==> src/rtl/usb_phy_pkg.sv <==
// Shared encodings for the USB 1.1 FS/LS transmit PHY: FSM states, pad line
// levels, transceiver select code and the SYNC pattern.
package usb_phy_pkg;

    typedef enum logic [2:0] {
        IDLE,
        SYNC,
        DATA,
        EOP_SE0,
        EOP_J
    } tx_state_e;

    // Pad levels as {dp, dn} in full-speed polarity.
    localparam logic [1:0] J_FS = 2'b10;
    localparam logic [1:0] K_FS = 2'b01;
    localparam logic [1:0] SE0  = 2'b00;

    localparam logic [1:0] XCVR_LS = 2'b10;

    localparam logic [7:0] SYNC_PATTERN = 8'h80;

    // Low speed swaps J and K on the pads; SE0 is polarity independent.
    function automatic logic [1:0] pad_levels(input logic [1:0] line_fs, input logic ls);
        logic [1:0] pads;
        pads = line_fs;
        if (ls && (line_fs != SE0)) begin
            pads = {line_fs[0], line_fs[1]};
        end
        return pads;
    endfunction

endpackage

==> src/rtl/usb_tx_bitclk.sv <==
// Bit-period strobe generator: restarts on load, then fires once every
// CLKS_PER_BIT_FS or CLKS_PER_BIT_LS cycles depending on the latched speed.
module usb_tx_bitclk #(
    parameter int CLKS_PER_BIT_FS = 4,
    parameter int CLKS_PER_BIT_LS = 32
) (
    input  logic clk_i,
    input  logic rst_i,
    input  logic load,
    input  logic run,
    input  logic speed_ls,
    output logic strobe
);

    localparam int MAX_DIV = (CLKS_PER_BIT_LS > CLKS_PER_BIT_FS) ? CLKS_PER_BIT_LS : CLKS_PER_BIT_FS;
    localparam int CW      = (MAX_DIV > 2) ? $clog2(MAX_DIV) : 1;

    localparam logic [CW-1:0] LAST_FS = CW'(CLKS_PER_BIT_FS - 1);
    localparam logic [CW-1:0] LAST_LS = CW'(CLKS_PER_BIT_LS - 1);

    logic [CW-1:0] cnt;
    logic [CW-1:0] last_cnt;

    assign last_cnt = speed_ls ? LAST_LS : LAST_FS;
    assign strobe   = run && (cnt == last_cnt);

    // NOTE: sequential state is written with non-blocking assignments only, so
    // every flop samples the pre-edge value of every other flop.
    always_ff @(posedge clk_i or posedge rst_i) begin
        if (rst_i) begin
            cnt <= '0;
        end else if (load || !run || strobe) begin
            cnt <= '0;
        end else begin
            cnt <= cnt + CW'(1);
        end
    end

endmodule

==> src/rtl/usb_phy_tx.sv <==
// USB 1.1 FS/LS transmit PHY: UTMI byte handshake, SYNC, bit stuffing, NRZI, EOP.
// Optional keep-alive generation is built when USB_PHY_TX_KEEPALIVE_EN is defined.
module usb_phy_tx
    import usb_phy_pkg::*;
#(
    parameter int CLKS_PER_BIT_FS = 4,
    parameter int CLKS_PER_BIT_LS = 32
) (
    input  logic       clk_i,
    input  logic       rst_i,
    input  logic [7:0] utmi_data_i,
    input  logic       utmi_txvalid_i,
    output logic       utmi_txready_o,
    input  logic [1:0] utmi_xcvrselect_i,
`ifdef USB_PHY_TX_KEEPALIVE_EN
    input  logic       keepalive_i,
`endif
    output logic       usb_dp_o,
    output logic       usb_dn_o,
    output logic       usb_oe_o,
    output logic       tx_busy_o
);

    tx_state_e state_q, state_d;

    logic       speed_ls_q;
    logic [7:0] shift_q;
    logic [7:0] hold_q;
    logic [3:0] idx_q;      // bits of the current byte already launched (0..8)
    logic [2:0] ones_q;
    logic       last_q;
    logic       k_q;        // NRZI level: 0 = J, 1 = K
    logic       se0_q;
    logic       txready_q;

    logic       strobe;
    logic       start_pkt;
    logic       start_ka;
    logic       in_frame;
    logic       need_stuff;
    logic       byte_done;
    logic       do_stuff;
    logic       do_bit;
    logic       do_next_byte;
    logic       do_eop;
    logic       do_fetch;
    logic       send_data;
    logic       tx_bit;
    logic [1:0] line_fs;

    assign start_pkt = (state_q == IDLE) && utmi_txvalid_i;

`ifdef USB_PHY_TX_KEEPALIVE_EN
    assign start_ka = (state_q == IDLE) && !utmi_txvalid_i && keepalive_i
                      && (utmi_xcvrselect_i == XCVR_LS);
`else
    assign start_ka = 1'b0;
`endif

    usb_tx_bitclk #(
        .CLKS_PER_BIT_FS (CLKS_PER_BIT_FS),
        .CLKS_PER_BIT_LS (CLKS_PER_BIT_LS)
    ) u_bitclk (
        .clk_i    (clk_i),
        .rst_i    (rst_i),
        .load     (start_pkt || start_ka),
        .run      (state_q != IDLE),
        .speed_ls (speed_ls_q),
        .strobe   (strobe)
    );

    // A pending stuff bit always wins over the next data bit or the EOP.
    assign in_frame     = (state_q == SYNC) || (state_q == DATA);
    assign need_stuff   = (ones_q == 3'd6);
    assign byte_done    = (idx_q == 4'd8);
    assign do_stuff     = in_frame && strobe && need_stuff;
    assign do_bit       = in_frame && strobe && !need_stuff && !byte_done;
    assign do_next_byte = in_frame && strobe && !need_stuff && byte_done && !last_q;
    assign do_eop       = in_frame && strobe && !need_stuff && byte_done && last_q;
    assign do_fetch     = do_bit && (idx_q == 4'd7);
    assign send_data    = do_bit || do_next_byte;

    // NOTE: every always_comb output gets a default first so no path leaves it
    // unassigned and no latch is inferred.
    always_comb begin
        tx_bit = 1'b0;
        if (do_bit) begin
            tx_bit = shift_q[idx_q[2:0]];
        end else if (do_next_byte) begin
            tx_bit = hold_q[0];
        end
    end

    always_ff @(posedge clk_i or posedge rst_i) begin
        if (rst_i) begin
            state_q <= IDLE;
        end else begin
            state_q <= state_d;
        end
    end

    always_comb begin
        state_d = state_q;
        unique case (state_q)
            IDLE: begin
                if (start_pkt) begin
                    state_d = SYNC;
                end else if (start_ka) begin
                    state_d = EOP_SE0;
                end
            end
            SYNC: begin
                if (do_next_byte) begin
                    state_d = DATA;
                end else if (do_eop) begin
                    state_d = EOP_SE0;
                end
            end
            DATA: begin
                if (do_eop) begin
                    state_d = EOP_SE0;
                end
            end
            EOP_SE0: begin
                if (strobe && idx_q[0]) begin
                    state_d = EOP_J;
                end
            end
            EOP_J: begin
                if (strobe) begin
                    state_d = IDLE;
                end
            end
            default: state_d = IDLE;
        endcase
    end

    always_comb begin
        usb_oe_o       = (state_q != IDLE);
        tx_busy_o      = (state_q != IDLE);
        utmi_txready_o = txready_q;
        line_fs        = se0_q ? SE0 : (k_q ? K_FS : J_FS);
        {usb_dp_o, usb_dn_o} = pad_levels(line_fs, speed_ls_q);
    end

    always_ff @(posedge clk_i or posedge rst_i) begin
        if (rst_i) begin
            speed_ls_q <= 1'b0;
            shift_q    <= '0;
            hold_q     <= '0;
            idx_q      <= '0;
            ones_q     <= '0;
            last_q     <= 1'b0;
            k_q        <= 1'b0;
            se0_q      <= 1'b0;
            txready_q  <= 1'b0;
        end else begin
            txready_q <= 1'b0;
            if (start_pkt) begin
                // SYNC bit 0 is launched on the start edge itself: a 0 from J gives K.
                speed_ls_q <= (utmi_xcvrselect_i == XCVR_LS);
                shift_q    <= SYNC_PATTERN;
                idx_q      <= 4'd1;
                ones_q     <= '0;
                last_q     <= 1'b0;
                k_q        <= 1'b1;
                se0_q      <= 1'b0;
            end else if (start_ka) begin
                speed_ls_q <= 1'b1;
                idx_q      <= '0;
                k_q        <= 1'b0;
                se0_q      <= 1'b1;
            end else if (do_stuff) begin
                k_q    <= ~k_q;
                ones_q <= '0;
            end else if (send_data) begin
                if (tx_bit) begin
                    ones_q <= ones_q + 3'd1;
                end else begin
                    ones_q <= '0;
                    k_q    <= ~k_q;
                end
                if (do_next_byte) begin
                    shift_q <= hold_q;
                    idx_q   <= 4'd1;
                end else begin
                    idx_q <= idx_q + 4'd1;
                end
                if (do_fetch) begin
                    if (utmi_txvalid_i) begin
                        hold_q    <= utmi_data_i;
                        txready_q <= 1'b1;
                    end else begin
                        last_q <= 1'b1;
                    end
                end
            end else if (do_eop) begin
                se0_q <= 1'b1;
                k_q   <= 1'b0;
                idx_q <= '0;
            end else if ((state_q == EOP_SE0) && strobe) begin
                idx_q <= 4'd1;
                if (idx_q[0]) begin
                    se0_q <= 1'b0;
                end
            end
        end
    end

endmodule

==> config.mk <==
export PLATFORM = asap7
export DESIGN_NAME = usb_phy_tx
export DESIGN_NICKNAME = d
export VERILOG_FILES = /design/src/rtl/usb_phy_pkg.sv /design/src/rtl/usb_tx_bitclk.sv /design/src/rtl/usb_phy_tx.sv
export SDC_FILE = /design/constraint.sdc
export NUM_CORES = 1
export LEC_CHECK = 0
export BUFFER_PORTS_ARGS = -buffer_cell BUFx2_ASAP7_75t_R
export CAP_MARGIN = 15
export CORE_UTILIZATION = 60
export CORNER = TC
export DETAILED_ROUTE_END_ITERATION = 12
export GPL_TIMING_DRIVEN = 0
export PLACE_DENSITY_LB_ADDON = 0.15
export SYNTH_ARGS = -nofsm -noshare
export SYNTH_HDL_FRONTEND = slang
export SYNTH_HIERARCHICAL = 1
export SYNTH_MINIMUM_KEEP_SIZE = 0
export SYNTH_SLANG_ARGS = --single-unit
==> constraint.sdc <==
# times in ps, capacitances in fF
create_clock -name clk_i -period 480 [get_ports clk_i]
set_input_delay 96 -clock clk_i [delete_from_list [all_inputs] [get_ports clk_i]]
set_output_delay 96 -clock clk_i [all_outputs]
set_load 10 [all_outputs]
==> reports/results.ini, run 1 <==
[cts]
clk_pin_slew_ps = 31
clockRootBuffer = BUFx2
cts.sinks = 36
cts_buffers = 5
cts_setup_buffers = 0
cts-resized-gates = 0
htreeDepth = 2
hold_buffers = 0
clock_latency_ps = 52
cts_tree = built
cts_buffer_depth = 2

[synth]
synth_cell_types = 31
synth.top_cell.area_share_pct = 46.6
synth.avg_cell_area_um2 = 0.142
yosysSeqAreaShare_pct = 46.6
async_flop_share_pct = 100
post-synth-top-count-cell = DFFASRHQNx1
ys_top_cells_by_area = DFFASRHQNx1 47%, NAND2x1 5.7%, OAI21x1 5.6%, OR3x1 4.5%, AND3x1 4.2%
netlist_instances = 206
ys.flop_type = DFFASRHQNx1
yosys_warnings = 33
netlist_area_um2 = 29.3
yosysTopAreaCell = DFFASRHQNx1
synth.top_cells.by_count = 36 x DFFASRHQNx1, 26 x INVx1, 19 x NAND2x1
synth-seq-cells = 36

[placed_design]
port_buffers = 17
place_ws_ps = 33.9
dp_hpwl_um = 364
gp_congestion = 0.525

[setup_path]
reg2reg_from = state_q[2]$_DFFE_PP0P_
cpPeakStageDelay_ps = 87
worstSetupPathType = flop to flop
worstPathRequired_ps = 516
crit_path_max_fanout = 10
end_kind = flop
cp_top_family = simple AND/OR/NAND/NOR gates
cp_num_buf_inv = 4
arrival_ps = 490
slowest_stage = DFFASRHQNx1
cp_common_cell = BUFx6f
startpoint = state_q[2]$_DFFE_PP0P_
path_cells = AND3x1, INVx1, OA211x2, BUFx6f, NAND2x1, AO211x2, OR5x1, OR3x1, BUFx6f, BUFx6f, NAND2x1, OA21x2
startpoint_type = flop

[power]
p_per_area_nw_per_um2 = 11600
p_leak_uw = 0.0242
vdd_drop_max_mv = 2.22

[sta]
slew-limit-headroom_pct = 18.6
min_period_ps = 454
fmax_mhz = 2200
setup_viol = 0
setup_slack_ps = 26.0
hold_violations = 0
worstMarginPinSlew_ps = 260
fin_skew_ps = 4.65
fin_crit_sh_pct = 94.6
setup_tns_ps = 0
rsz0062_at_grt = no
drv_slew = 0

[grt]
track_usage_pct = 7.88
grt_pass1_vias = 1868
grt_max_degree = 32
grt_pass1_wl_um = 794
gr-total-overflow = 0

[detailed_routing]
num_vias = 1967
wl_per_cell_um = 1.51
drt_iter0_drc = 13
drtAntennaViolNets = 0
wirelength_um = 473
first_pass_iters = 3
routed_via_density = 6.26
drc = 0

[floorplan]
die_x_um = 8.99
start_util_pct = 62.8
core_um2 = 46.7
pin_count = 18
die_y_um = 8.99
core.rowCount = 25
die_area_um2 = 80.8

[outcome]
status = completed

[final_layout]
n_antenna_cell = 0
drive_above_1_share_pct = 26.1
fillers = 261
final_util_pct = 73.2
final_nets = 277
layout-area-overhead-vs-synth_pct = 16.5

[run]
cap_violations = 0

[min_path]
min_path_type = primary input to asynchronous set/reset pin

==> cells in the final DEF (no fill, tap or decap) <==
| cell | Yosys | routed |
|---|---|---|
| DFFASRHQNx1 | 36 | 36 |
| XNOR2x2 | 2 | 2 |
| OA21x2 | 12 | 12 |
| OR3x1 | 15 | 15 |
| XNOR2x1 | 1 | 1 |
| OAI22x1 | 1 | 1 |
| OAI21x1 | 14 | 14 |
| TIEHIx1 | 2 | 36 |
| AND2x2 | 6 | 6 |
| NOR2x1 | 14 | 14 |
| INVx1 | 26 | 26 |
| AND4x1 | 1 | 1 |
| BUFx2 | 6 | 29 |
| XOR2x2 | 2 | 2 |
| AND3x1 | 14 | 14 |
| AO211x2 | 1 | 1 |
| INVx2 | 1 | 1 |
| AO21x1 | 11 | 11 |
| OA211x2 | 7 | 7 |
| BUFx6f | 3 | 3 |
| AOI211x1 | 1 | 1 |
| AOI21x1 | 2 | 2 |
| NOR2x2 | 1 | 1 |
| OR2x2 | 2 | 2 |
| NAND2x1 | 19 | 19 |
| OR4x1 | 1 | 1 |
| NOR3x2 | 1 | 1 |
| AND4x2 | 1 | 1 |
| AO32x1 | 1 | 1 |
| AO221x1 | 1 | 1 |
| OR5x1 | 1 | 1 |
| BUFx10 | 0 | 1 |
==> final cells by class <==
type,instances,area [um2],share of cell area [%]
repair buffers,17,1.24,3.63
tie cells,36,1.57,4.61
clock buffers,7,0.642,1.88
plain buffers,9,0.875,2.56
multi-input cells,132,13.5,39.6
inverters,27,1.20,3.50
flip-flops and latches,36,13.6,40.0
well taps,50,1.46,4.27
==> where the power goes <==
part           switching, uW  internal [uW]  total (uW)
combinational           97.9           89.4         187
clock                   27.5           21.4        48.9
sequential              36.6            123         159
==> worst paths after layout <==
kind,slack [ps],endpoint,cells past startpoint
max,26,hold_q[2]$_DFFE_PP0P_,12
min,46,u_bitclk/cnt[3]$_DFF_PP0_,2
max reg2reg,26,hold_q[2]$_DFFE_PP0P_,12
min reg2reg,56,shift_q[4]$_DFFE_PP0P_,1
max in group asynchronous,329,hold_q[6]$_DFFE_PP0P_,2
min in group clk_i,56,shift_q[4]$_DFFE_PP0P_,1
==> cell families (layout without fill, tap and decap cells) <==
group	after synthesis	in the layout	share of synthesized area [%]
simple gates	76	76	23.9
xor+xnor	5	5	2.79
buf+inv	36	60	7.06
flops	36	36	46.6
other cells	2	36	0.299
compound gates	51	51	19.4
==> sequential cells by signal (all words and copies together), names as in the netlist <==
| register | flops |
|---|---|
| se0_q | 1 |
| last_q | 1 |
| speed_ls_q | 1 |
| u_bitclk/cnt | 5 |
| utmi_txready_o | 1 |
| k_q | 1 |
| state_q | 3 |
| hold_q | 8 |
| shift_q | 8 |
| ones_q | 3 |
| idx_q | 4 |
==> metrics by stage <==
stage / hold WS, ps / area [um2] / total power [uW] / instances
2_1_floorplan: 54.8 / 30.8 / 325 / 240
3_3_place_gp: 57.5 / 33.5 / 345 / 307
3_5_place_dp: 57.9 / 33.5 / 349 / 307
4_1_cts: 45.8 / 34.1 / 395 / 314
5_1_grt: 43.9 / 34.1 / 408 / 314
6_report: 46.3 / 34.1 / 396 / 314
==> metal layers <==
metal / up-vias / GRT usage (%) / routed length [um]
M7: - / 0 / 0
M1: 759 / - / -
M3: 106 / 16.5 / 246
M6: 0 / 0 / 0
M5: 0 / 1.87 / 12
M2: 1087 / 16.7 / 174
M4: 15 / 3.20 / 39
Note: power is estimated with default switching activity, not from simulation.
==> run 2: changes to the inputs <==
Settings changed: GPL_TIMING_DRIVEN 0 to unset, SYNTH_HIERARCHICAL 1 to unset, SYNTH_MINIMUM_KEEP_SIZE 0 to unset.
==> reports/results.ini, run 2 <==
[outcome]
status = completed

[grt]
grt_pass1_vias = 1800
grt_max_degree = 37
gr-total-overflow = 0
track_usage_pct = 7.94
grt_pass1_wl_um = 808

[floorplan]
pin_count = 18
die_area_um2 = 81.5
core.rowCount = 25
die_x_um = 9.03
start_util_pct = 63.0
die_y_um = 9.03
core_um2 = 47.0

[sta]
worstMarginPinSlew_ps = 109
fmax_mhz = 2830
fin_skew_ps = 5.34
setup_tns_ps = 0
rsz0062_at_grt = no
setup_slack_ps = 127
min_period_ps = 353
fin_crit_sh_pct = 73.6
hold_violations = 0
drv_slew = 0
setup_viol = 0
slew-limit-headroom_pct = 65.9

[synth]
synthAdderAreaFrac_pct = 0.443
ys_top_cells_by_area = DFFASRHQNx1 46%, NAND2x1 5.6%, AND2x2 5.0%, OA21x2 4.1%, OR3x1 4.1%
yosys_warnings = 1
synth_cell_types = 34
synthXorXnorAreaFrac_pct = 2.16
synthSimpleGateAreaFrac_pct = 25.8
yosysSeqAreaShare_pct = 46.0
synth_compound_area_share_pct = 19.7
synth-seq-cells = 36
synth.avg_cell_area_um2 = 0.145
ys.flop_type = DFFASRHQNx1
yosysTopAreaCell = DFFASRHQNx1
async_flop_share_pct = 100
synth.top_cell.area_share_pct = 46.0
synth.top_cells.by_count = 36 x DFFASRHQNx1, 20 x INVx1, 19 x NAND2x1
netlist_area_um2 = 29.6
netlist_instances = 204
post-synth-top-count-cell = DFFASRHQNx1
synth_comb_area_leader = simple AND/OR/NAND/NOR gates

[placed_design]
placed_area_um2 = 33.2
port_buffers = 17
gp_congestion = 0.512
dp_hpwl_um = 343
place_ws_ps = 136
dpl.cell_count = 299

[final_layout]
final_nets = 269
n_antenna_cell = 0
fin_area_um2 = 33.9
final_util_pct = 72.1
multi_input_area_um2 = 14.2
regArea_um2 = 13.6
fillers = 263
layout_common_cells = 36 x DFFASRHQNx1, 36 x TIEHIx1, 24 x BUFx2
layout-area-overhead-vs-synth_pct = 14.4
reg_top3 = hold_q: 8 flops, shift_q: 8 flops, u_bitclk.cnt: 5 flops
layout.cells.non_filler = 307
drive_above_1_share_pct = 29.2

[detailed_routing]
wl_per_cell_um = 1.53
wl_m2_um = 187
num_vias = 1977
drt_iter0_drc = 44
route.m4.wl_um = 55
routed_via_density = 6.44
drtAntennaViolNets = 0
first_pass_iters = 4
drc = 0
wl_m3_um = 217
wirelength_um = 470

[cts]
cts_setup_buffers = 0
clock_latency_ps = 52
cts-resized-gates = 0
htreeDepth = 2
cts_buffer_depth = 2
cts.sinks = 36
clockRootBuffer = BUFx2
clk_pin_slew_ps = 33
hold_buffers = 0
cts_tree = built
cts_buffers = 5

[run]
cap_violations = 0

[min_path]
worstHoldStart = hold_q[2]$_DFFE_PP0P_
min_path_type = flop to flop

[setup_path]
worstPathRequired_ps = 515
arrival_ps = 388
startpoint_type = flop
startpoint = state_q[2]$_DFFE_PP0P_
worstSetupPathType = flop to flop
end_kind = flop
reg2reg_from = state_q[2]$_DFFE_PP0P_
crit_path_max_fanout = 17

[power]
vdd_drop_max_mv = 2.21
p_leak_uw = 0.0244
p_per_area_nw_per_um2 = 8770

-- run 2: cell types whose count changed in the layout (fill, tap and decap cells not counted), moves of 4 or more --
cell / before / now
NOR2x1: 14 / 9
BUFx2: 29 / 24
OAI21x1: 14 / 10
OA211x2: 7 / 3
AND3x1: 14 / 8
INVx1: 26 / 20
AO32x1: 1 / 6
AND2x2: 6 / 17
-- run 2: routing by layer --
| metal | up-vias | share of wire [%] | GRT usage (%) |
|---|---|---|---|
| M1 | 764 | - | - |
| M2 | 1052 | 40 | 20.0 |
| M3 | 144 | 46 | 14.3 |
| M4 | 17 | 12 | 2.76 |
| M5 | 0 | 1.9 | 2.07 |
| M6 | 0 | 0 | 0 |
| M7 | - | 0 | 0 |
-- run 2: final cells by class --
cell class	count	area share, %
multi-input cells	138	42.0
flip-flops and latches	36	40.3
tie cells	36	4.65
well taps	50	4.30
repair buffers	18	3.91
inverters	21	2.84
clock buffers	8	2.02
-- run 2: cells by family after synthesis --
logic type,count (synthesis)
buffers and inverters,29
adders and majority gates,1
AOI/OAI and AO/OA,51
DFF,36
and+or+nand+nor,82
xor gates and xnor gates,4
other,1
-- run 2: stage by stage --
| stage | hold slack, ps | total power (uW) |
|---|---|---|
| floorplan | 56.8 | 233 |
| global placement | 58.8 | 250 |
| detailed placement | 57.9 | 250 |
| CTS | 54.4 | 298 |
| global route | 55.7 | 307 |
| finish | 54.8 | 297 |
-- run 2: path summary, 6_finish.rpt --
check | to | slack (ps) | depth (start not counted)
worst max-delay path | hold_q[2]$_DFFE_PP0P_ | 127 | 7
worst min-delay path | shift_q[2]$_DFFE_PP0P_ | 55 | 1
worst max register to register | hold_q[2]$_DFFE_PP0P_ | 127 | 7
worst min register to register | shift_q[2]$_DFFE_PP0P_ | 55 | 1
max in group asynchronous | last_q$_DFFE_PP0P_ | 370 | 3
min in group asynchronous | speed_ls_q$_DFFE_PP0P_ | 79 | 3
-- run 2: critical path, stage by stage (launching register included) --
cell	delay (ps)
DFFASRHQNx1	89
AND3x2	40
INVx4	16
OA21x2	29
AND4x2	66
NAND3x2	45
NAND2x1	23
OA21x2	24
-- run 2: where the power goes --
part | internal (uW) | total (uW) | switching [uW]
Clock | 21.6 | 49.0 | 27.4
Sequential | 83.3 | 104 | 21.1
Combinational | 60.0 | 144 | 83.9
Total | 165 | 297 | 132
==> run 3: changes to the inputs <==
Settings changed: CORE_UTILIZATION 60 to 54.
Clock period 480 ps to 308 ps, I/O delays scaled along.
==> reports/results.ini, run 3 (synthesized netlist as in run 2, its figures left out) <==
[outcome]
status = completed

[grt]
track_usage_pct = 7.51
m3_usage_pct = 15.2
use_m4_pct = 2.65
grt-busiest-layer = M2
gr-total-overflow = 0
grt_pass1_wl_um = 856
grtUsagem2_pct = 16.8
grt_pass1_vias = 1943
grt_max_degree = 37

[detailed_routing]
drt_iter0_drc = 46
drtAntennaViolNets = 0
routed_via_density = 6.16
wl_per_cell_um = 1.54
wirelength_um = 496
num_vias = 1982
first_pass_iters = 4
drc = 0

[setup_path]
startpoint_type = flop
cpPeakStageDelay_ps = 77
end_kind = flop
cp_common_cell = OA21x2
ff2ff_setup_slack_ps = 11
crit_path_max_fanout = 17
path_cells = AND3x4, INVx6, OA21x2, AND4x2, NAND3x2, NAND2x1, OA21x2
arrival_ps = 336
worstSetupPathType = flop to flop
cp-endpoint = hold_q[0]$_DFFE_PP0P_
r2r-end = hold_q[0]$_DFFE_PP0P_
startpoint = state_q[0]$_DFFE_PP0P_
worstPathRequired_ps = 347
ff2ff_path_depth = 7
reg2reg_from = state_q[0]$_DFFE_PP0P_
slowest_stage = DFFASRHQNx1

[sta]
fmax_mhz = 3360
hold_violations = 0
setup_viol = 0
fin_skew_ps = 5.77
rsz0062_at_grt = yes
setup_tns_ps = 0
min_period_ps = 297
drv_slew = 0
slew-limit-headroom_pct = 67.1
fin_crit_sh_pct = 96.5
worstMarginPinSlew_ps = 105

[floorplan]
core.rowCount = 27
pin_count = 18
core_um2 = 53.5
die_x_um = 9.41
die_y_um = 9.41
start_util_pct = 55.4
die_area_um2 = 88.5

[power]
vdd_drop_max_mv = 3.31
finalPower_uw = 476
p_leak_uw = 0.0264
p_per_area_nw_per_um2 = 13600

[min_path]
min_path_type = primary input to flop

[placed_design]
dp_hpwl_um = 371
dpl.cell_count = 312
gp_congestion = 0.535
port_buffers = 17

[cts]
cts_buffers = 5
cts_buffer_depth = 2
cts_tree = built
hold_buffers = 0
clockRootBuffer = BUFx2
cts.sinks = 36
htreeDepth = 2
clk_pin_slew_ps = 38
clock_latency_ps = 54

[final_layout]
layout.cells.non_filler = 322
final_nets = 280
reg_top3 = hold_q: 8 flops, shift_q: 8 flops, u_bitclk.cnt: 5 flops
layout_common_cells = 36 x DFFASRHQNx1, 36 x TIEHIx1, 21 x BUFx2
fillers = 309
drive_above_1_share_pct = 32.1
n_antenna_cell = 0
layout-area-overhead-vs-synth_pct = 18.2
regArea_um2 = 13.6
multi_input_area_um2 = 14.3
final_util_pct = 65.4

[run]
cap_violations = 0

## run 3: changes by cell type in the layout (fill, tap and decap cells not counted), sizes merged
cell,previous run,this run
INV,21,24
BUF,26,34
## run 3: worst min-delay path by stage
stage / from / end / slack [ps] / cells past startpoint
floorplan: hold_q[4]$_DFFE_PP0P_ / shift_q[4]$_DFFE_PP0P_ / 57 / 1
global placement: hold_q[1]$_DFFE_PP0P_ / shift_q[1]$_DFFE_PP0P_ / 59 / 1
detailed placement: hold_q[1]$_DFFE_PP0P_ / shift_q[1]$_DFFE_PP0P_ / 59 / 1
CTS: utmi_xcvrselect_i[0] / speed_ls_q$_DFFE_PP0P_ / 22 / 3
global route: utmi_xcvrselect_i[0] / speed_ls_q$_DFFE_PP0P_ / 20 / 3
finish: utmi_xcvrselect_i[0] / speed_ls_q$_DFFE_PP0P_ / 21 / 3
## run 3: per-stage QoR
step | setup WS, ps | hold WS, ps | instance area [um2]
2_1_floorplan | -6.10 | 56.8 | 31.3
3_3_place_gp | 20.8 | 58.9 | 34.2
3_5_place_dp | 17.4 | 58.5 | 34.2
4_1_cts | 4.32 | 21.7 | 34.9
5_1_grt | -0.429 | 20.3 | 35.0
6_report | 10.8 | 21.4 | 35.0
## run 3: what timing repair did
action                                  in CTS  in global routing
pin swaps                                    0                  0
gates resized for setup                      0                  1
endpoints found under the setup margin       1                  6
setup buffers                                1                  1
## run 3: layout make-up
type / instances / area share (%)
Clock buffer: 5 / 1.04
Multi-Input combinational cell: 138 / 41.0
Timing Repair Buffer: 29 / 6.58
Sequential cell: 36 / 39.0
Clock inverter: 3 / 0.624
Inverter: 21 / 2.83
Tap cell: 54 / 4.50
Tie cell: 36 / 4.50
## run 3: critical path, delay by kind of cell (launching register included)
kind                   cells  cell delay, ps
flip-flops                 1              77
AO/OA/AOI/OAI              2              51
AND/OR/NAND/NOR            4             138
buffers and inverters      1              12
## run 3: metal layers
| layer | part of all wire, % | wire, um | up-vias |
|---|---|---|---|
| M4 | 9.7 | 48 | 11 |
| M3 | 50 | 248 | 102 |
| M5 | 1.6 | 8 | 0 |
| M6 | 0 | 0 | 0 |
| M7 | 0 | 0 | - |
| M2 | 38 | 190 | 1083 |
| M1 | - | - | 786 |
## run 3: power breakdown
group,total (uW),switching (uW),leakage (uW),internal [uW]
logic,247,140,0.0199,107
registers,158,28.7,0.00593,130
clock network,70.6,49.9,0.000571,20.7
